## src/rtl/rob_squash_walker_if.sv

```systemverilog
// Squash-recovery bus between branch resolve, ROB, map table, free list and the walker.
// master = the walker side, slave = the surrounding pipeline.
interface rob_squash_walker_if #(
  parameter int unsigned ROB_SZ    = 8,
  parameter int unsigned PHYS_REGS = 64,
  parameter int unsigned ARCH_REGS = 32
);
  localparam int unsigned IDX_W  = $clog2(ROB_SZ);
  localparam int unsigned TAG_W  = $clog2(PHYS_REGS);
  localparam int unsigned AREG_W = $clog2(ARCH_REGS);

  logic              squash_en;
  logic [IDX_W-1:0]  squash_rob_idx;
  logic [IDX_W-1:0]  rob_tail_idx;
  logic [IDX_W-1:0]  rob_rd_idx;
  logic [TAG_W-1:0]  rob_rd_t;
  logic [TAG_W-1:0]  rob_rd_t_old;
  logic [AREG_W-1:0] rob_rd_areg;
  logic              rob_rd_has_dest;
  logic              map_restore_en;
  logic [AREG_W-1:0] map_restore_areg;
  logic [TAG_W-1:0]  map_restore_tag;
  logic              fl_return_en;
  logic [TAG_W-1:0]  fl_return_tag;
  logic              rob_set_tail_en;
  logic [IDX_W-1:0]  rob_set_tail_idx;
  logic              stall_dispatch;
  logic              busy;

  modport master (
    input  squash_en, squash_rob_idx, rob_tail_idx,
    input  rob_rd_t, rob_rd_t_old, rob_rd_areg, rob_rd_has_dest,
    output rob_rd_idx, map_restore_en, map_restore_areg, map_restore_tag,
    output fl_return_en, fl_return_tag, rob_set_tail_en, rob_set_tail_idx,
    output stall_dispatch, busy
  );

  modport slave (
    output squash_en, squash_rob_idx, rob_tail_idx,
    output rob_rd_t, rob_rd_t_old, rob_rd_areg, rob_rd_has_dest,
    input  rob_rd_idx, map_restore_en, map_restore_areg, map_restore_tag,
    input  fl_return_en, fl_return_tag, rob_set_tail_en, rob_set_tail_idx,
    input  stall_dispatch, busy
  );
endinterface

```

## src/rtl/rob_squash_walker.sv

```systemverilog
// Branch-mispredict recovery: walks younger ROB entries youngest-first, restoring the
// map table and freeing tags, then rolls the ROB tail back to just past the branch.
module rob_squash_walker #(
  parameter int unsigned ROB_SZ    = 8,
  parameter int unsigned PHYS_REGS = 64,
  parameter int unsigned ARCH_REGS = 32
) (
  input  logic                clock,
  input  logic                reset,
  rob_squash_walker_if.master bus
);
  localparam int unsigned IDX_W  = $clog2(ROB_SZ);
  localparam int unsigned TAG_W  = $clog2(PHYS_REGS);
  localparam int unsigned AREG_W = $clog2(ARCH_REGS);

  typedef enum logic [1:0] {
    IDLE = 2'd0,
    WALK = 2'd1,
    DONE = 2'd2
  } state_e;

  state_e            state_q, state_d;
  logic [IDX_W-1:0]  cur_idx_q, cur_idx_d;
  logic [IDX_W-1:0]  stop_idx_q, stop_idx_d;

  logic [IDX_W-1:0]  rd_idx_c;
  logic              restore_en_c;
  logic [AREG_W-1:0] restore_areg_c;
  logic [TAG_W-1:0]  restore_tag_c;
  logic [TAG_W-1:0]  return_tag_c;
  logic              set_tail_en_c;
  logic [IDX_W-1:0]  set_tail_idx_c;
  logic              busy_c;

  always_ff @(posedge clock) begin
    if (reset) begin
      state_q    <= IDLE;
      cur_idx_q  <= '0;
      stop_idx_q <= '0;
    end else begin
      state_q    <= state_d;
      cur_idx_q  <= cur_idx_d;
      stop_idx_q <= stop_idx_d;
    end
  end

  // Next state and the per-cycle walk/rollback outputs.
  always_comb begin
    state_d        = state_q;
    cur_idx_d      = cur_idx_q;
    stop_idx_d     = stop_idx_q;
    rd_idx_c       = '0;
    restore_en_c   = 1'b0;
    restore_areg_c = '0;
    restore_tag_c  = '0;
    return_tag_c   = '0;
    set_tail_en_c  = 1'b0;
    set_tail_idx_c = '0;

    case (state_q)
      IDLE: begin
        if (bus.squash_en) begin
          stop_idx_d = IDX_W'(bus.squash_rob_idx + 1'b1);
          cur_idx_d  = IDX_W'(bus.rob_tail_idx - 1'b1);
          // Tail directly after the branch means nothing younger to undo.
          state_d    = (bus.rob_tail_idx == stop_idx_d) ? DONE : WALK;
        end
      end
      WALK: begin
        rd_idx_c       = cur_idx_q;
        restore_en_c   = bus.rob_rd_has_dest;
        restore_areg_c = bus.rob_rd_areg;
        restore_tag_c  = bus.rob_rd_t_old;
        return_tag_c   = bus.rob_rd_t;
        cur_idx_d      = IDX_W'(cur_idx_q - 1'b1);
        if (cur_idx_q == stop_idx_q) begin
          state_d = DONE;
        end
      end
      DONE: begin
        set_tail_en_c  = 1'b1;
        set_tail_idx_c = stop_idx_q;
        state_d        = IDLE;
      end
      default: begin
        state_d = IDLE;
      end
    endcase
  end

  assign busy_c = (state_q != IDLE);

  assign bus.rob_rd_idx       = rd_idx_c;
  assign bus.map_restore_en   = restore_en_c;
  assign bus.map_restore_areg = restore_areg_c;
  assign bus.map_restore_tag  = restore_tag_c;
  assign bus.fl_return_en     = restore_en_c;
  assign bus.fl_return_tag    = return_tag_c;
  assign bus.rob_set_tail_en  = set_tail_en_c;
  assign bus.rob_set_tail_idx = set_tail_idx_c;
  assign bus.busy             = busy_c;
  // Stall already in the resolve cycle so nothing dispatches behind the squash.
  assign bus.stall_dispatch   = bus.squash_en | busy_c;

endmodule
```

## src/flat_wrapper.sv

```systemverilog
// flat-port wrapper written by rule: the top's interface ports become plain ports
module rob_squash_walker_flat 
#(
  parameter int unsigned ROB_SZ    = 8,
  parameter int unsigned PHYS_REGS = 64,
  parameter int unsigned ARCH_REGS = 32
)
  (clock, reset, bus_squash_en, bus_squash_rob_idx, bus_rob_tail_idx, bus_rob_rd_t, bus_rob_rd_t_old, bus_rob_rd_areg, bus_rob_rd_has_dest, bus_rob_rd_idx, bus_map_restore_en, bus_map_restore_areg, bus_map_restore_tag, bus_fl_return_en, bus_fl_return_tag, bus_rob_set_tail_en, bus_rob_set_tail_idx, bus_stall_dispatch, bus_busy);
  rob_squash_walker_if #(.ROB_SZ(ROB_SZ), .PHYS_REGS(PHYS_REGS), .ARCH_REGS(ARCH_REGS)) bus_i ();
  input  logic clock;
  input  logic reset;
  input wire logic [$bits(bus_i.squash_en)-1:0] bus_squash_en;
  input wire logic [$bits(bus_i.squash_rob_idx)-1:0] bus_squash_rob_idx;
  input wire logic [$bits(bus_i.rob_tail_idx)-1:0] bus_rob_tail_idx;
  input wire logic [$bits(bus_i.rob_rd_t)-1:0] bus_rob_rd_t;
  input wire logic [$bits(bus_i.rob_rd_t_old)-1:0] bus_rob_rd_t_old;
  input wire logic [$bits(bus_i.rob_rd_areg)-1:0] bus_rob_rd_areg;
  input wire logic [$bits(bus_i.rob_rd_has_dest)-1:0] bus_rob_rd_has_dest;
  output wire logic [$bits(bus_i.rob_rd_idx)-1:0] bus_rob_rd_idx;
  output wire logic [$bits(bus_i.map_restore_en)-1:0] bus_map_restore_en;
  output wire logic [$bits(bus_i.map_restore_areg)-1:0] bus_map_restore_areg;
  output wire logic [$bits(bus_i.map_restore_tag)-1:0] bus_map_restore_tag;
  output wire logic [$bits(bus_i.fl_return_en)-1:0] bus_fl_return_en;
  output wire logic [$bits(bus_i.fl_return_tag)-1:0] bus_fl_return_tag;
  output wire logic [$bits(bus_i.rob_set_tail_en)-1:0] bus_rob_set_tail_en;
  output wire logic [$bits(bus_i.rob_set_tail_idx)-1:0] bus_rob_set_tail_idx;
  output wire logic [$bits(bus_i.stall_dispatch)-1:0] bus_stall_dispatch;
  output wire logic [$bits(bus_i.busy)-1:0] bus_busy;
  assign bus_i.squash_en = bus_squash_en;
  assign bus_i.squash_rob_idx = bus_squash_rob_idx;
  assign bus_i.rob_tail_idx = bus_rob_tail_idx;
  assign bus_i.rob_rd_t = bus_rob_rd_t;
  assign bus_i.rob_rd_t_old = bus_rob_rd_t_old;
  assign bus_i.rob_rd_areg = bus_rob_rd_areg;
  assign bus_i.rob_rd_has_dest = bus_rob_rd_has_dest;
  assign bus_rob_rd_idx = bus_i.rob_rd_idx;
  assign bus_map_restore_en = bus_i.map_restore_en;
  assign bus_map_restore_areg = bus_i.map_restore_areg;
  assign bus_map_restore_tag = bus_i.map_restore_tag;
  assign bus_fl_return_en = bus_i.fl_return_en;
  assign bus_fl_return_tag = bus_i.fl_return_tag;
  assign bus_rob_set_tail_en = bus_i.rob_set_tail_en;
  assign bus_rob_set_tail_idx = bus_i.rob_set_tail_idx;
  assign bus_stall_dispatch = bus_i.stall_dispatch;
  assign bus_busy = bus_i.busy;
  rob_squash_walker #(.ROB_SZ(ROB_SZ), .PHYS_REGS(PHYS_REGS), .ARCH_REGS(ARCH_REGS)) u_core (.clock(clock), .reset(reset), .bus(bus_i));
endmodule
```

## config.mk

```make
export PLATFORM = asap7
export DESIGN_NAME = rob_squash_walker_flat
export DESIGN_NICKNAME = d
export VERILOG_FILES = /design/src/rtl/rob_squash_walker_if.sv /design/src/rtl/rob_squash_walker.sv /design/src/flat_wrapper.sv
export SDC_FILE = /design/constraint.sdc
export NUM_CORES = 1
export LEC_CHECK = 0
export ABC_AREA = 1
export BUFFER_PORTS_ARGS = -buffer_cell BUFx4_ASAP7_75t_R
export CAP_MARGIN = 20
export CORE_MARGIN = 2
export CORE_UTILIZATION = 40
export CORNER = TC
export DETAILED_ROUTE_END_ITERATION = 8
export PLACE_DENSITY = 0.73
export SLEW_MARGIN = 20
export SYNTH_ARGS = -nofsm -noshare
export SYNTH_HDL_FRONTEND = slang
export SYNTH_SLANG_ARGS = --single-unit
```

## constraint.sdc

```tcl
# times in ps, capacitances in fF
create_clock -name clock -period 383 [get_ports clock]
set_clock_uncertainty 10 [all_clocks]
set_input_delay 38.3 -clock clock [delete_from_list [all_inputs] [get_ports clock]]
set_output_delay 38.3 -clock clock [all_outputs]
set_load 1 [all_outputs]
```

## asap7_excerpts/config.mk

```make
# Excerpt of asap7/config.mk
# The design's config.mk overrides what is set with ?=.
export DONT_USE_CELLS          = *x1p*_ASAP7* *xp*_ASAP7*
export DONT_USE_CELLS          += SDF* ICG*
export PLACE_DENSITY ?= 0.60
export MIN_ROUTING_LAYER       ?= M2
export MIN_CLK_ROUTING_LAYER   ?= M4
export MAX_ROUTING_LAYER       ?= M7
```

## asap7_excerpts/tech.lef

```lef
# Excerpt of asap7/lef/asap7_tech_1x_201209.lef
LAYER M1
  TYPE ROUTING ;
  DIRECTION VERTICAL ;
  PITCH 0.036 ;
  WIDTH 0.018 ;
END M1
LAYER M2
  TYPE ROUTING ;
  DIRECTION HORIZONTAL ;
  WIDTH 0.018 ;
  PITCH 0.045 0.036 ;
END M2
LAYER M3
  TYPE ROUTING ;
  DIRECTION VERTICAL ;
  PITCH 0.036 ;
  WIDTH 0.018 ;
END M3
LAYER M4
  TYPE ROUTING ;
  DIRECTION HORIZONTAL ;
  PITCH 0.048 ;
  WIDTH 0.024 ;
END M4
LAYER M5
  TYPE ROUTING ;
  DIRECTION VERTICAL ;
  PITCH 0.048 ;
  WIDTH 0.024 ;
END M5
LAYER M6
  TYPE ROUTING ;
  DIRECTION HORIZONTAL ;
  PITCH 0.064 ;
  WIDTH 0.032 ;
END M6
LAYER M7
  TYPE ROUTING ;
  DIRECTION VERTICAL ;
  PITCH 0.064 ;
  WIDTH 0.032 ;
  TYPE ROUTING ;
  DIRECTION VERTICAL ;
END M7
# Excerpt of asap7/lef/asap7sc7p5t_28_R_1x_220121a.lef
SITE asap7sc7p5t
  CLASS CORE ;
  SIZE 0.054 BY 0.270 ;
END asap7sc7p5t
```

## asap7_excerpts/setRC.tcl

```tcl
# Excerpt of asap7/setRC.tcl
# kohm/um and fF/um, for estimates until the routed wires are extracted.
set_layer_rc -layer M2 -resistance 4.62311E-02 -capacitance 1.84542E-01
set_layer_rc -layer M3 -resistance 3.63251E-02 -capacitance 1.53955E-01
set_layer_rc -layer M4 -resistance 2.03083E-02 -capacitance 1.89434E-01
set_layer_rc -layer M5 -resistance 1.93005E-02 -capacitance 1.71593E-01
set_layer_rc -layer M6 -resistance 1.18619E-02 -capacitance 1.76146E-01
set_layer_rc -layer M7 -resistance 1.25311E-02 -capacitance 1.47030E-01
set_wire_rc -signal -resistance 3.23151E-02 -capacitance 1.73323E-01
set_wire_rc -clock -resistance 5.13971E-02 -capacitance 1.44549E-01
```

## asap7_excerpts/cells.lib

```liberty
/* An excerpt, not the whole library; the values are those that the flow read. Cells: for some kinds
   of gate, the type with the most total area after synthesis of the first run. It also covers part
   of the worst setup path after layout of the first run. Delay tables are given for some arcs of
   that path, cut to the rows and columns near its slews and loads. The other tables are samples,
   cut to their first index points. Units and nominal conditions, the same in each file, are given
   once. Other cells, attributes and tables are omitted. */
/* asap7/lib/NLDM/asap7sc7p5t_AO_RVT_TT_nldm_211120.lib.gz */
library (asap7sc7p5t_AO_RVT_TT_nldm_211120) {
  delay_model : table_lookup;
  capacitive_load_unit (1,ff);
  leakage_power_unit : "1pW";
  time_unit : "1ps";
  voltage_unit : "1V";
  nom_temperature : 25;
  nom_voltage : 0.7;
  operating_conditions (PVT_0P7V_25C) {
    process : 1;
    temperature : 25;
    voltage : 0.7;
  }
  cell (AOI21x1_ASAP7_75t_R) {
    area : 0.11664;
    leakage_power () {
      value : 126.959;
    }
    pin (Y) {
      direction : output;
      function : "(!A1 * !B) + (!A2 * !B)";
      max_capacitance : 23.04;
    }
    pin (A1) {
      direction : input;
      capacitance : 1.11252;
    }
    pin (A2) {
      direction : input;
      capacitance : 0.963289;
    }
    pin (B) {
      direction : input;
      capacitance : 1.13437;
    }
  }
}
/* asap7/lib/NLDM/asap7sc7p5t_INVBUF_RVT_TT_nldm_220122.lib.gz */
library (asap7sc7p5t_INVBUF_RVT_TT_nldm_211120) {
  lu_table_template (delay_template_7x7_x1) {
    variable_1 : input_net_transition;
    variable_2 : total_output_net_capacitance;
  }
  cell (BUFx4_ASAP7_75t_R) {
    area : 0.10206;
    pin (Y) {
      direction : output;
      function : "A";
      max_capacitance : 184.32;
      timing () {
        related_pin : "A";
        timing_sense : positive_unate;
        timing_type : combinational;
        cell_fall (delay_template_7x7_x1) {
          index_1 ("20, 40, 80");
          index_2 ("2.88, 5.76");
          values ( \
            "31.4725, 35.1102", \
            "38.9116, 42.5448", \
            "50.9699, 54.8296" \
          );
        }
      }
    }
    pin (A) {
      direction : input;
      capacitance : 0.538751;
    }
  }
  cell (INVx5_ASAP7_75t_R) {
    area : 0.10206;
    pin (Y) {
      direction : output;
      function : "!A";
      max_capacitance : 184.32;
      timing () {
        related_pin : "A";
        timing_sense : negative_unate;
        timing_type : combinational;
        cell_fall (delay_template_7x7_x1) {
          index_1 ("40, 80, 160, 320");
          index_2 ("11.52, 23.04");
          values ( \
            "21.9666, 31.1393", \
            "29.2722, 41.9583", \
            "38.8749, 56.4584", \
            "51.1688, 75.0893" \
          );
        }
      }
    }
    pin (A) {
      direction : input;
      capacitance : 2.90749;
    }
  }
}
/* asap7/lib/NLDM/asap7sc7p5t_SEQ_RVT_TT_nldm_220123.lib */
library (asap7sc7p5t_SEQ_RVT_TT_nldm_220123) {
  lu_table_template (delay_template_7x7) {
    variable_1 : input_net_transition;
    variable_2 : total_output_net_capacitance;
  }
  power_lut_template (passive_power_template_7x1) {
    variable_1 : input_transition_time;
  }
  cell (DFFHQNx1_ASAP7_75t_R) {
    area : 0.2916;
    leakage_power () {
      value : 229.737;
    }
    pin (QN) {
      direction : output;
      function : "IQN";
      max_capacitance : 46.08;
      timing () {
        related_pin : "CLK";
        timing_sense : non_unate;
        timing_type : rising_edge;
        cell_rise (delay_template_7x7) {
          index_1 ("10, 20, 40");
          index_2 ("5.76, 11.52");
          values ( \
            "74.7336, 98.3684", \
            "77.9935, 101.628", \
            "83.3979, 107.046" \
          );
        }
      }
    }
    pin (CLK) {
      direction : input;
      capacitance : 0.474736;
      internal_power () {
        when : "(!D * !QN)";
        fall_power (passive_power_template_7x1) {
          index_1 ("5, 10");
          values ( \
            "0.573837, 0.570405" \
          );
        }
      }
    }
    pin (D) {
      direction : input;
      capacitance : 0.558822;
    }
    ff (IQN,IQNN) {
      clocked_on : "CLK";
      next_state : "!D";
    }
  }
}
/* asap7/lib/NLDM/asap7sc7p5t_SIMPLE_RVT_TT_nldm_211120.lib.gz */
library (asap7sc7p5t_SIMPLE_RVT_TT_nldm_211120) {
  lu_table_template (delay_template_7x7_x1) {
    variable_1 : input_net_transition;
    variable_2 : total_output_net_capacitance;
  }
  cell (AND3x1_ASAP7_75t_R) {
    area : 0.08748;
    leakage_power () {
      value : 100.76;
    }
    pin (Y) {
      direction : output;
      function : "(A * B * C)";
      max_capacitance : 46.08;
    }
    pin (A) {
      direction : input;
      capacitance : 0.589755;
    }
    pin (B) {
      direction : input;
      capacitance : 0.553015;
    }
    pin (C) {
      direction : input;
      capacitance : 0.55229;
    }
  }
  cell (NAND2x2_ASAP7_75t_R) {
    area : 0.1458;
    pin (Y) {
      direction : output;
      function : "(!A) + (!B)";
      max_capacitance : 92.16;
      timing () {
        related_pin : "B";
        timing_sense : negative_unate;
        timing_type : combinational;
        cell_rise (delay_template_7x7_x1) {
          index_1 ("20, 40, 80");
          index_2 ("2.88, 5.76, 11.52");
          values ( \
            "16.9193, 22.8014, 34.3481", \
            "22.6464, 30.0821, 42.0118", \
            "30.8978, 40.9095, 56.0028" \
          );
        }
      }
    }
    pin (A) {
      direction : input;
      capacitance : 1.92205;
    }
    pin (B) {
      direction : input;
      capacitance : 2.03952;
    }
  }
  cell (NOR2x2_ASAP7_75t_R) {
    area : 0.1458;
    pin (Y) {
      direction : output;
      function : "(!A * !B)";
      max_capacitance : 92.16;
      timing () {
        related_pin : "B";
        timing_sense : negative_unate;
        timing_type : combinational;
        cell_fall (delay_template_7x7_x1) {
          index_1 ("40, 80, 160");
          index_2 ("1.44, 2.88");
          values ( \
            "15.4181, 19.7415", \
            "20.3562, 26.1443", \
            "27.1927, 35.0518" \
          );
        }
      }
    }
    pin (A) {
      direction : input;
      capacitance : 1.93079;
    }
    pin (B) {
      direction : input;
      capacitance : 2.05083;
    }
  }
}
```

; After elaboration in Yosys (flattened, before gate mapping)
; Cells that the tools add are included.
; W data, S select, Z words.
[word_totals]
ff_bits = 8
latchBits = 0
mem_bits_rw = 0
rom_bits = 0
output_inout_bits = 28
word_cells = 32
mem_count = 0
[op_classes]
add_sub_neg = 3
multipliers = 0
div_mod_pow = 0
order_cmp = 0
eq_ne = 6
shifts = 0
muxes = 13
n_bitwise = 1
n_reduce_logical = 6
[ops]
columns = op, n
row1 = $mux W6, 2
row2 = $mux W3, 3
row3 = $eq A3 B3 Y1, 2
row4 = $mux W2, 3
row5 = $pmux W3 S2, 1
row6 = $reduce_and A2 Y1, 3
row7 = $sub A3 B1 Y3 const B, 2
row8 = $mux W5, 1
row9 = $pmux W2 S2, 1
row10 = $reduce_bool A2 Y1, 2
row11 = $add A3 B1 Y3 const B, 1
row12 = $eq A2 B1 Y1 const B, 1
row13 = $eq A2 B2 Y1 const B, 1
row14 = $logic_not A2 Y1, 1
row15 = $mux W1, 2
row16 = $ne A2 B1 Y1 const B, 1
row17 = $ne A2 B2 Y1 const B, 1
row18 = $or A1 B1 Y1, 1

; Logic depth before layout (Yosys ltp)
; Gate-level depths: netlist of the first run.
[depth]
ltp_word = 5
mapped_depth = 8

; Worst setup path after synthesis of the first run
; No wires, ideal clock.
[synth_path]
kind = reg2reg
startpoint = register u_core.state_q[1]
endpoint = register u_core.cur_idx_q[2]
setup_time_ps = 20.6
t_arrival_ps = 194.0
slack_ps = 158.4
stages_incl_launch_ff = 8
path_buffers = 0
period_less_slack_ps = 224.6
cell_sequence = DFFHQNx1 -> INVx2 -> NOR2x1 -> NOR2x1 -> NOR2x2 -> NAND2x1 -> AOI21x1 -> AOI21x1
[synth_between]
elab_chain_cells = 3
[synth_lines]
columns = element, line_no
row1 = start: declaration, rob_squash_walker.sv:22  ; state_e state_q, state_d;
row2 = start signal: assignment, rob_squash_walker.sv:41  ; state_q <= state_d;
row3 = $eq A2 B1 Y1 or $logic_not A2 Y1 (tied branches), rob_squash_walker.sv:60  ; case (state_q)
row4 = $reduce_bool A2 Y1 (no source line) or $ne A2 B2 Y1 (tied branches), -
row5 = $reduce_and A2 Y1 (no source line), -
row6 = end signal: assignment, rob_squash_walker.sv:42  ; cur_idx_q <= cur_idx_d;
row7 = end: declaration, rob_squash_walker.sv:23  ; logic [IDX_W-1:0] cur_idx_q, cur_idx_d;
; Parallel ways exist; a longest one is shown, timed or not.
; A chain may end at the register's enable or synchronous reset.

; Final worst setup path of the first run
[layout_path]
startpoint = register u_core.state_q[0]
endpoint = output bus_rob_rd_idx[1]
[layout_between]
elab_chain_cells = 2
[layout_lines]
columns = element, line_no
row1 = $eq A2 B1 Y1, rob_squash_walker.sv:60
row2 = $mux W3, rob_squash_walker.sv:60
row3 = end: declaration, flat_wrapper.sv:19  ; output wire logic [$bits(bus_i.rob_rd_idx)-1:0] bus_rob_rd_idx;
; Every way passes these cells.

; The excerpt's cells in the synthesized netlist of the first run
[synth_cells_by_type]
columns = cell, n, area_um2
row1 = DFFHQNx1, 8, 2.333
row2 = AND3x1, 22, 1.925
row3 = AOI21x1, 11, 1.283
row4 = NOR2x2, 5, 0.729
row5 = NAND2x2, 2, 0.292
row6 = INVx5, 1, 0.102
row7 = other types (17), 65, 5.919
row8 = total, 114, 12.583

; Cell delays on the worst setup path of the routed design of the first run
; Loads are pin plus wire capacitance. Wire resistance can move a delay away from a plain table lookup.
[layout_launch]
kind = reg2out
launch_clk_at_ps = 36.6
[layout_path_arcs]
columns = cell, pins, edges, wire_delay_in_ps, input_transition_ps, output_load_fF, cell_delay_ps
row1 = DFFHQNx1, CLK->QN, rise->rise, 0.0, 14.6, 10.55, 95.6
row2 = INVx5, A->Y, rise->fall, 0.4, 105.2, 15.92, 36.6
row3 = NAND2x2, B->Y, fall->rise, 2.4, 49.2, 7.53, 36.2
row4 = NOR2x2, B->Y, rise->fall, 0.7, 45.9, 2.70, 20.0
row5 = BUFx4, A->Y, fall->fall, 0.2, 25.1, 1.32, 31.4
[layout_capture]
t_arrival_ps = 260.3
required_time_ps = 334.7
slack_ps = 74.4

==> metrics.md, run 1 <==
| Metric | Value |
|---|---|
| Outcome | `completed` |
| P_leak | `between 15 and 20 nW` |
| Max H-tree Level | `1` |
| Pwr per Cell Area | `6180 nW/um^2` |
| Main area contributors after synthesis | `DFFHQNx1 (19%), AND3x1 (15%), AOI21x1 (10%)` |
| Max Cap Violations | `0` |
| First-pass GRT wire length | `around 560 um` |
| DRT antenna net count | `0` |
| DIE WIDTH | `9.61 um` |
| Worst Max-Slew Pin Slew | `around 110 ps` |
| GP Congestion | `between 0.4 and 0.5` |
| Setup TNS | `0 ps` |
| Ant. Diodes | `0` |
| Distinct cells, synth | `23` |
| CP max FO | `21` |
| Setup CP Type | `reg2out` |
| Area fraction of the dominant cell type after synthesis | `approximately 19%` |
| Total track usage | `4.78%` |
| Seq/Total Area, Yosys | `between 10% and 20%` |
| Boundary Pins | `55` |
| DR pass1 iterations | `2` |
| CTS tree | `done` |
| GRT overflow | `0` |
| IO buf count | `54` |
| Reg clk slew, reported paths | `~15 ps` |
| Synth warn | `1` |
| Final Critical Period | `between 300 and 400 ps` |
| Worst EP arrival | `approximately 260 ps` |
| FMAX | `between 3 and 4 GHz` |
| Final Max Tran Viols | `0` |
| Share of cells above drive strength 1 | `between 40% and 50%` |
| CTS buffer count | `3` |
| Final Hold Fails | `0` |
| Clk Latency, worst-skew pair | `37 ps` |
| Synth area leader | `DFFHQNx1` |
| Clock buffer depth | `2` |
| Netlist Area Pre-Place | `roughly 13 um^2` |
| Die area | `between 90 and 100 um^2` |
| PostCTS Resize Cnt | `0` |
| Post-DR vias/cell | `around 5.5` |
| RSZ-0062 raised after global routing | `false` |
| Hpwl dp | `between 300 and 400 um` |
| Slew headroom | `between 60 and 70%` |
| Final WL | `around 370 um` |
| Row cnt | `20` |
| Avg WL per Cell | `1.80 um` |
| Post-route cell area | `18.7 um^2` |
| Largest net degree at the start of global routing | `22` |
| Iter 0 DRT Violations | `16` |
| Fin crit share | `80.6%` |
| Initial cell density of the core | `42.3%` |
| Net Count, Synth | `141` |
| Vias in the first global route | `around 1.1k` |
| Placed Area | `18.5 um^2` |
| Synthesis-to-layout area growth | `48.8%` |
| Hold buffer count at cts | `0` |
| Max VDD drop | `2.74 mV` |
| Root Buffer | `BUFx2` |
| Vert. Die Dim | `about 9.6 um` |
| Count of final setup violators | `0` |
| Std-Cell Core Area | `between 20 and 30 um^2` |
| Postcts setup bufs | `0` |
| DR vias | `around 1.1k` |
| Fin nets | `roughly 190` |
| Cells after synthesis | `between 100 and 150` |
| Setup crit start kind | `flop` |
| Hold WC Path Type | `in2reg` |
| Worst endpoint required time | `335 ps` |
| Critical path endpoint category | `primary output` |
| Synth Area per Inst | `about 0.11 um^2` |
| Clk sinks | `8` |
| Drt drc | `0` |
| Yosys reg bits | `8` |
[critical path, stage by stage (launching register included)]
cell and delay, ps:
DFFHQNx1 96, INVx5 37, NAND2x2 36, NOR2x2 20
BUFx4 31
[layout make-up]
class | instances | area, um^2
Timing Repair Buffer | 55 | 5.60
Inverter | 17 | 0.831
Tap cell | 40 | 1.17
Fill cell | 175 | 11.0
Multi-Input combinational cell | 80 | 8.57
Clock buffer | 3 | 0.219
Sequential cell | 8 | 2.33
[sequential cells by signal, summed over array words and instances, names as in the netlist]
signal	cells
u_core.state_q	2
u_core.cur_idx_q	3
u_core.stop_idx_q	3
[cell families (layout without fill, tap and decap cells)]
| group | count (synthesis) | in the layout | share of synthesized area (%) |
|---|---|---|---|
| AND/OR/NAND/NOR | 49 | 49 | 39.0 |
| AO/OA/AOI/OAI | 27 | 27 | 24.0 |
| buffers and inverters | 26 | 75 | 13.3 |
| flip-flops | 8 | 8 | 18.5 |
| XOR/XNOR | 4 | 4 | 5.10 |
[cell usage after synthesis]
master	n
NOR2x1	7
XOR2x2	2
OAI22x1	1
OAI21x1	4
INVx2	2
OA21x2	5
AOI22x1	1
OA211x2	1
INVx1	14
BUFx12f	1
NOR2x2	5
OR3x1	1
AO21x1	4
AOI21x1	11
BUFx2	8
NAND3x1	3
NAND2x2	2
OR2x2	1
DFFHQNx1	8
NAND2x1	8
AND3x1	22
XNOR2x2	2
INVx5	1
[stage by stage]
stage	power (mW)	utilization, %	hold slack (ps)	cells	worst slack, ps
3_5_place_dp	0.101	62.2	51.6	200	112
2_1_floorplan	0.0810	-	23.0	114	158
3_3_place_gp	0.100	62.2	51.2	200	119
6_report	0.116	62.9	10.5	203	74.4
5_1_grt	0.121	62.9	9.43	203	63.0
4_1_cts	0.117	62.9	9.90	203	73.5
[per-layer routing]
layer  vias up  track usage [%]  wire [um]
M7           -                0          0
M6           0                0          0
M5           0             1.00          5
M4           6             3.47         71
M3          78             7.47        124
M2         572             11.7        163
M1         470                -          -
[where the power goes]
group,switching [mW],total [mW],internal [mW],leakage (nW)
clock,0.00800,0.0160,0.00800,0.205
combinational,0.0308,0.0643,0.0334,15.8
sequential,0.00549,0.0354,0.0299,1.81
total,0.0443,0.116,0.0714,17.8
[worst paths after layout]
kind	startpoint	endpoint	slack (ps)	cells past startpoint
hold reg to reg	u_core.stop_idx_q[2]$_SDFFE_PP0P_	u_core.stop_idx_q[2]$_SDFFE_PP0P_	64	2
setup reg to reg	u_core.state_q[0]$_SDFFE_PP0P_	u_core.cur_idx_q[2]$_SDFFE_PP0P_	116	7
hold / removal	reset	u_core.state_q[0]$_SDFFE_PP0P_	10	2
setup / recovery	u_core.state_q[0]$_SDFFE_PP0P_	bus_rob_rd_idx[1]	74	4
[placed cells by master, fill, tap and decap left out, drive strengths merged]
| cell | count |
|---|---|
| AND3 | 22 |
| AO21 | 4 |
| AOI21 | 11 |
| AOI22 | 1 |
| BUF | 58 |
| DFFHQN | 8 |
| INV | 17 |
| NAND2 | 10 |
| NAND3 | 3 |
| NOR2 | 12 |
| OA21 | 5 |
| OA211 | 1 |
| OAI21 | 4 |
| OAI22 | 1 |
| OR2 | 1 |
| OR3 | 1 |
| XNOR2 | 2 |
| XOR2 | 2 |
Note: power is estimated with default switching activity, not from simulation.
==> run 2, diff against run 1 <==
==> constraint.sdc (replaced) <==
# times in ps, capacitances in fF
create_clock -name clock -period 290 [get_ports clock]
set_clock_uncertainty 10 [all_clocks]
set_input_delay 29 -clock clock [delete_from_list [all_inputs] [get_ports clock]]
set_output_delay 29 -clock clock [all_outputs]
set_load 1 [all_outputs]
==> run 2 against run 1 <==
Combinational power grew 33%. Die area unchanged. First-iteration DRC count is 19% higher. Worst setup slack got worse by 63 ps. Sequential power rose by 34%. Register-to-register slack got worse by 62 ps. Final area up 0.93%. Non-clock buffer count up 2. Highest routed layer unchanged.
==> metrics.md, run 2 (same netlist as run 1, synthesis figures left out) <==
| Metric | Value |
|---|---|
| Clock buffer depth | `2 (unchanged)` |
| Max Cap Violations | `0 (unchanged)` |
| Fin crit share | `between 90% and 100%` |
| Worst path max stage delay | `87 ps (-9 ps)` |
| Slew headroom | `79.2% (+12 points)` |
| Clk Latency, worst-skew pair | `37 ps (about the same)` |
| Reg clk slew, reported paths | `16 ps (about the same)` |
| FMAX | `between 3 and 4 GHz` |
| Initial cell density of the core | `42.3% (unchanged)` |
| Worst Max-Slew Pin Slew | `66.7 ps (-38.5 ps)` |
| Top flop regs | `u_core.cur_idx_q (3), u_core.stop_idx_q (3), u_core.state_q (2)` |
| Area occupied by multi-input gates | `8.57 um^2 (unchanged)` |
| Share of cells above drive strength 1 | `49.7% (+1.2 points)` |
| DR pass1 iterations | `2 (unchanged)` |
| Register area | `2.35 um^2 (+0.62%)` |
| Ant. Diodes | `0 (unchanged)` |
| Most frequent cells in the layout | `BUFx4 (54), AND3x1 (22), INVx1 (14), AOI21x1 (11), NAND2x1 (8)` |
| Count of final setup violators | `0 (unchanged)` |
| Final Critical Period | `~280 ps` |
| Hpwl dp | `325 um (-1.3%)` |
| Boundary Pins | `55 (unchanged)` |
| Pwr per Cell Area | `8160 nW/um^2 (+32%)` |
| Most common cell after layout, fill and taps aside | `BUFx4` |
| Largest net degree at the start of global routing | `21 (-4.5%)` |
| Max VDD drop | `3.45 mV (+26%)` |
| CP max FO | `20 (-4.8%)` |
| Vert. Die Dim | `9.61 um (unchanged)` |
| Hold WC Path Type | `in2reg` |
| Max H-tree Level | `1 (unchanged)` |
| Postcts setup bufs | `0 (unchanged)` |
| Row cnt | `20 (unchanged)` |
| Vias in the first global route | `1079 (+0.94%)` |
| Die area | `92.3 um^2 (unchanged)` |
| Total track usage | `4.84% (+0.053 points)` |
| Design Power | `0.154 mW (+33%)` |
| Dpl ws | `39.5 ps (-72.2 ps)` |
| GRT overflow | `0 (unchanged)` |
| RSZ-0062 raised after global routing | `false` |
| Sum of buffers and inverters on the critical path | `3 (+1)` |
| Post-DR vias/cell | `5.54 (-0.18%)` |
| Worst EP arrival | `239 ps (-21 ps)` |
| CTS buffer count | `3 (unchanged)` |
| Filler cells | `185 (+5.7%)` |
| DIE WIDTH | `9.61 um (unchanged)` |
| Setup crit start kind | `flop` |
| Critical path endpoint category | `primary output` |
| Worst-path cell chain | `INVx5, BUFx3, AND3x1, BUFx4` |
| Final Hold Fails | `0 (unchanged)` |
| CTS tree | `done` |
| Hold Worst Slack | `14.0 ps (+3.52 ps)` |
| Top delay family on crit path | `flip-flops` |
| DRT antenna net count | `0 (unchanged)` |
| Slowest CP cell | `DFFHQNx2` |
| Synthesis-to-layout area growth | `50.2%` |
| Setup ws final | `11.7 ps (-62.7 ps)` |
| DRT M2 WL | `164 um (+0.61%)` |
| IO buf count | `54 (unchanged)` |
| Outcome | `completed` |
| P_leak | `18.1 nW (+1.4%)` |
| GP Congestion | `0.494 (+0.55%)` |
| Clk sinks | `8 (unchanged)` |
| Iter 0 DRT Violations | `19 (+3)` |
| Drt drc | `0 (unchanged)` |
| M3 WL | `129 um (+4.0%)` |
| Std-Cell Core Area | `29.7 um^2 (unchanged)` |
| Final Max Tran Viols | `0 (unchanged)` |
| Final Util | `63.5% (+0.59 points)` |
| Setup CP Type | `reg2out` |
| Setup TNS | `0 ps (unchanged)` |
| M4 Wirelength | `63 um (-11%)` |
| Fin nets | `194 (+1.0%)` |
| Root Buffer | `BUFx2` |
| Avg WL per Cell | `1.77 um (-1.8%)` |
| Worst endpoint required time | `251 ps (-84 ps)` |
| Final WL | `362 um (-0.82%)` |
| First-pass GRT wire length | `564 um (+0.53%)` |
| DR vias | `1135 (+0.80%)` |
## run 2: worst min-delay path: cells and delay by family
kind | cells | cell delay, ps
buffers and inverters | 2 | 38
AOI/OAI and AO/OA | 1 | 9
## run 2: power breakdown
| group | internal, mW | leakage (nW) | total, mW | switching (mW) |
|---|---|---|---|---|
| sequential | 0.0397 | 1.86 | 0.0474 | 0.00774 |
| combinational | 0.0450 | 16.0 | 0.0855 | 0.0405 |
| clock | 0.0106 | 0.205 | 0.0212 | 0.0106 |
| total | 0.0953 | 18.1 | 0.154 | 0.0589 |
## run 2: layout make-up
type                       instances  share of cell area (%)
tap                               40                    6.17
timing repair buffer              57                    30.5
clock buffer                       3                    1.16
inverter                          17                    4.40
sequential                         8                    12.4
multi-input combinational         80                    45.4
## run 2: metal layers
layer  part of all wire [%]  GRT usage [%]  vias to the layer above
M1                        -              -                      474
M2                       45           12.0                      580
M3                       36           7.57                       74
M4                       17           3.20                        7
M5                      1.4           1.09                        0
M6                        0              0                        0
M7                        0              0                        -
## run 2: repair_timing
item	4_1_cts	5_1_grt
setup endpoints to repair	0	20
resized for setup	0	1
hold buffers	1	0
endpoints found under the hold margin	1	0
## run 2: per-stage QoR
stage | instance area (um^2) | std cells
6_report | 18.9 | 205
4_1_cts | 18.9 | 205
2_1_floorplan | 12.6 | 114
3_3_place_gp | 18.6 | 201
3_5_place_dp | 18.6 | 201
5_1_grt | 18.9 | 205
## run 2: final timing paths
| path | slack (ps) | from | depth (start not counted) | end |
|---|---|---|---|---|
| max | 12 | u_core.state_q[0]$_SDFFE_PP0P_ | 4 | bus_map_restore_en |
| min | 14 | reset | 3 | u_core.state_q[0]$_SDFFE_PP0P_ |
| max reg2reg | 53 | u_core.state_q[1]$_SDFFE_PP0P_ | 7 | u_core.cur_idx_q[2]$_SDFFE_PP0P_ |
| min reg2reg | 67 | u_core.stop_idx_q[2]$_SDFFE_PP0P_ | 2 | u_core.stop_idx_q[2]$_SDFFE_PP0P_ |
==> run 3, diff against run 2 <==
--- a/config.mk
+++ b/config.mk
@@ -13,7 +13,9 @@
 export CORNER = TC
 export DETAILED_ROUTE_END_ITERATION = 8
 export PLACE_DENSITY = 0.73
+export RECOVER_POWER = 100
 export SLEW_MARGIN = 20
 export SYNTH_ARGS = -nofsm -noshare
 export SYNTH_HDL_FRONTEND = slang
 export SYNTH_SLANG_ARGS = --single-unit
+export TNS_END_PERCENT = 5
==> run 3 against run 2 <==
Critical path depth did not move. Wire length rose by 0.83%. Die area did not move. Sequential share of layout area rose by 0.097 points. Critical endpoint unchanged. Largest cell class unchanged. Largest power group unchanged. Highest routed layer unchanged.
==> metrics.md, run 3 (same netlist as run 1, synthesis figures left out) <==
| Metric | Value |
|---|---|
| Pwr per Cell Area | `8150 nW/um^2 (about the same)` |
| Fin crit share | `95.1% (-0.83 points)` |
| Avg WL per Cell | `1.78 um (+0.83%)` |
| GRT overflow | `0 (unchanged)` |
| Setup CP Type | `reg2out` |
| Root Buffer | `BUFx2` |
| Hold-critical path endpoint | `u_core.state_q[0]$_SDFFE_PP0P_` |
| Vert. Die Dim | `9.61 um (unchanged)` |
| Final Hold Fails | `0 (unchanged)` |
| Clock buffer depth | `2 (unchanged)` |
| Largest net degree at the start of global routing | `21 (unchanged)` |
| Critical R2R Launch | `u_core.state_q[0]$_SDFFE_PP0P_` |
| FMAX | `3.63 GHz (+0.87%)` |
| Iter 0 DRT Violations | `12 (-7)` |
| Share of cells above drive strength 1 | `47.3% (-2.4 points)` |
| Outcome | `completed` |
| Most frequent cells in the layout | `BUFx4 (54), AND3x1 (22), INVx1 (16), AOI21x1 (11), NAND2x1 (9)` |
| Hpwl dp | `325 um (unchanged)` |
| RSZ-0062 raised after global routing | `false` |
| DR pass1 iterations | `2 (unchanged)` |
| Top flop regs | `u_core.cur_idx_q (3), u_core.stop_idx_q (3), u_core.state_q (2)` |
| Setup crit start kind | `flop` |
| Worst Max-Slew Pin Slew | `80.3 ps (+13.6 ps)` |
| P_leak | `17.9 nW (-1.1%)` |
| Initial cell density of the core | `42.3% (unchanged)` |
| Register area | `2.35 um^2 (unchanged)` |
| Worst EP arrival | `237 ps (-2 ps)` |
| Die area | `92.3 um^2 (unchanged)` |
| Worst endpoint required time | `251 ps (about the same)` |
| Total track usage | `4.84% (unchanged)` |
| Row cnt | `20 (unchanged)` |
| DIE WIDTH | `9.61 um (unchanged)` |
| Slew headroom | `74.9% (-4.3 points)` |
| Final Max Tran Viols | `0 (unchanged)` |
| Critical path endpoint category | `primary output` |
| GP Congestion | `0.494 (unchanged)` |
| CTS tree | `done` |
| Design Power | `0.153 mW (-0.82%)` |
| Internal reg-to-reg setup slack | `41 ps (-12 ps)` |
| Post-route cell area | `18.7 um^2 (-0.77%)` |
| CP max FO | `20 (unchanged)` |
| Reg clk slew, reported paths | `16 ps (about the same)` |
| Reg2reg end | `u_core.cur_idx_q[2]$_SDFFE_PP0P_` |
| Post-DR vias/cell | `5.56 (+0.44%)` |
| Placed Area | `18.6 um^2 (unchanged)` |
| Most common cell after layout, fill and taps aside | `BUFx4` |
| Count of final setup violators | `0 (unchanged)` |
| Drt drc | `0 (unchanged)` |
| Hold WC Path Type | `in2reg` |
| Postcts setup bufs | `0 (unchanged)` |
| Boundary Pins | `55 (unchanged)` |
| Std-Cell Core Area | `29.7 um^2 (unchanged)` |
| Vias in the first global route | `1079 (unchanged)` |
| Max Cap Violations | `0 (unchanged)` |
| Max VDD drop | `3.43 mV (-0.52%)` |
| DR vias | `1140 (+0.44%)` |
| Hold path depth | `3 (unchanged)` |
| First-pass GRT wire length | `564 um (unchanged)` |
| HP Start | `reset` |
| Final Critical Period | `276 ps (-2.40 ps)` |
| Clk Latency, worst-skew pair | `37 ps (about the same)` |
| Area occupied by multi-input gates | `8.46 um^2 (-1.4%)` |
| Fin nets | `194 (unchanged)` |
| Synthesis-to-layout area growth | `49.0%` |
| Clk sinks | `8 (unchanged)` |
| Setup TNS | `0 ps (unchanged)` |
| Final WL | `365 um (+0.83%)` |
| IO buf count | `54 (unchanged)` |
| FF-to-FF path depth | `7 (unchanged)` |
| Max H-tree Level | `1 (unchanged)` |
| CTS buffer count | `3 (unchanged)` |
| Filler cells | `189 (+2.2%)` |
| DRT antenna net count | `0 (unchanged)` |
| Ant. Diodes | `0 (unchanged)` |
-- run 3: area by class of cell --
type	count	area share (%)
multi-input combinational	80	45.1
timing repair buffer	57	30.7
sequential	8	12.5
tap	40	6.22
inverter	17	4.28
clock buffer	3	1.17
-- run 3: worst max-delay path by stage --
stage                                               from                          endpoint  slack (ps)  cells after the start
after floorplan           u_core.state_q[1]$_SDFFE_PP0P_  u_core.cur_idx_q[2]$_SDFFE_PP0P_          65                      7
after global placement    u_core.state_q[0]$_SDFFE_PP0P_  u_core.cur_idx_q[2]$_SDFFE_PP0P_          44                      6
after detailed placement  u_core.state_q[0]$_SDFFE_PP0P_  u_core.cur_idx_q[2]$_SDFFE_PP0P_          40                      6
after CTS                 u_core.state_q[0]$_SDFFE_PP0P_                bus_stall_dispatch           2                      4
after global routing      u_core.state_q[0]$_SDFFE_PP0P_                  bus_fl_return_en           4                      4
final                     u_core.state_q[0]$_SDFFE_PP0P_                bus_map_restore_en          14                      4
-- run 3: worst max-delay path, cell delays in order, from the launching register on --
cell and delay, ps:
DFFHQNx2 87, INVx5 14, BUFx3 36, AND3x1 34, BUFx4 26
-- run 3: metrics by stage --
| step | std cells | hold WS (ps) | utilization, % | setup slack (ps) |
|---|---|---|---|---|
| after floorplan | 114 | 13.7 | - | 65.4 |
| after global placement | 201 | 41.7 | 62.5 | 44.0 |
| after detailed placement | 201 | 42.2 | 62.5 | 39.5 |
| after global routing | 205 | 12.1 | 63.0 | 3.58 |
| after CTS | 205 | 14.8 | 63.5 | 2.44 |
| final | 205 | 14.1 | 63.0 | 14.1 |
-- run 3: power by group --
group          internal [mW]  total [mW]  switching, mW  leakage (nW)
clock                 0.0106      0.0212         0.0106         0.205
combinational         0.0446      0.0845         0.0399          15.8
sequential            0.0397      0.0472        0.00753          1.86
total                 0.0949       0.153         0.0580          17.9
-- run 3: metal layers --
metal  vias up  GRT usage [%]  routed length, um
M4           7           3.20                 65
M5           0           1.09                  5
M2         589           12.0                166
M1         474              -                  -
M7           -              0                  0
M3          70           7.57                128
M6           0              0                  0
-- run 3: timing repair --
item                                    in CTS  in global routing
hold buffers                                 1                  0
gates resized for setup                      0                  1
endpoints found under the setup margin       0                 20
hold endpoints to repair                     1                  0
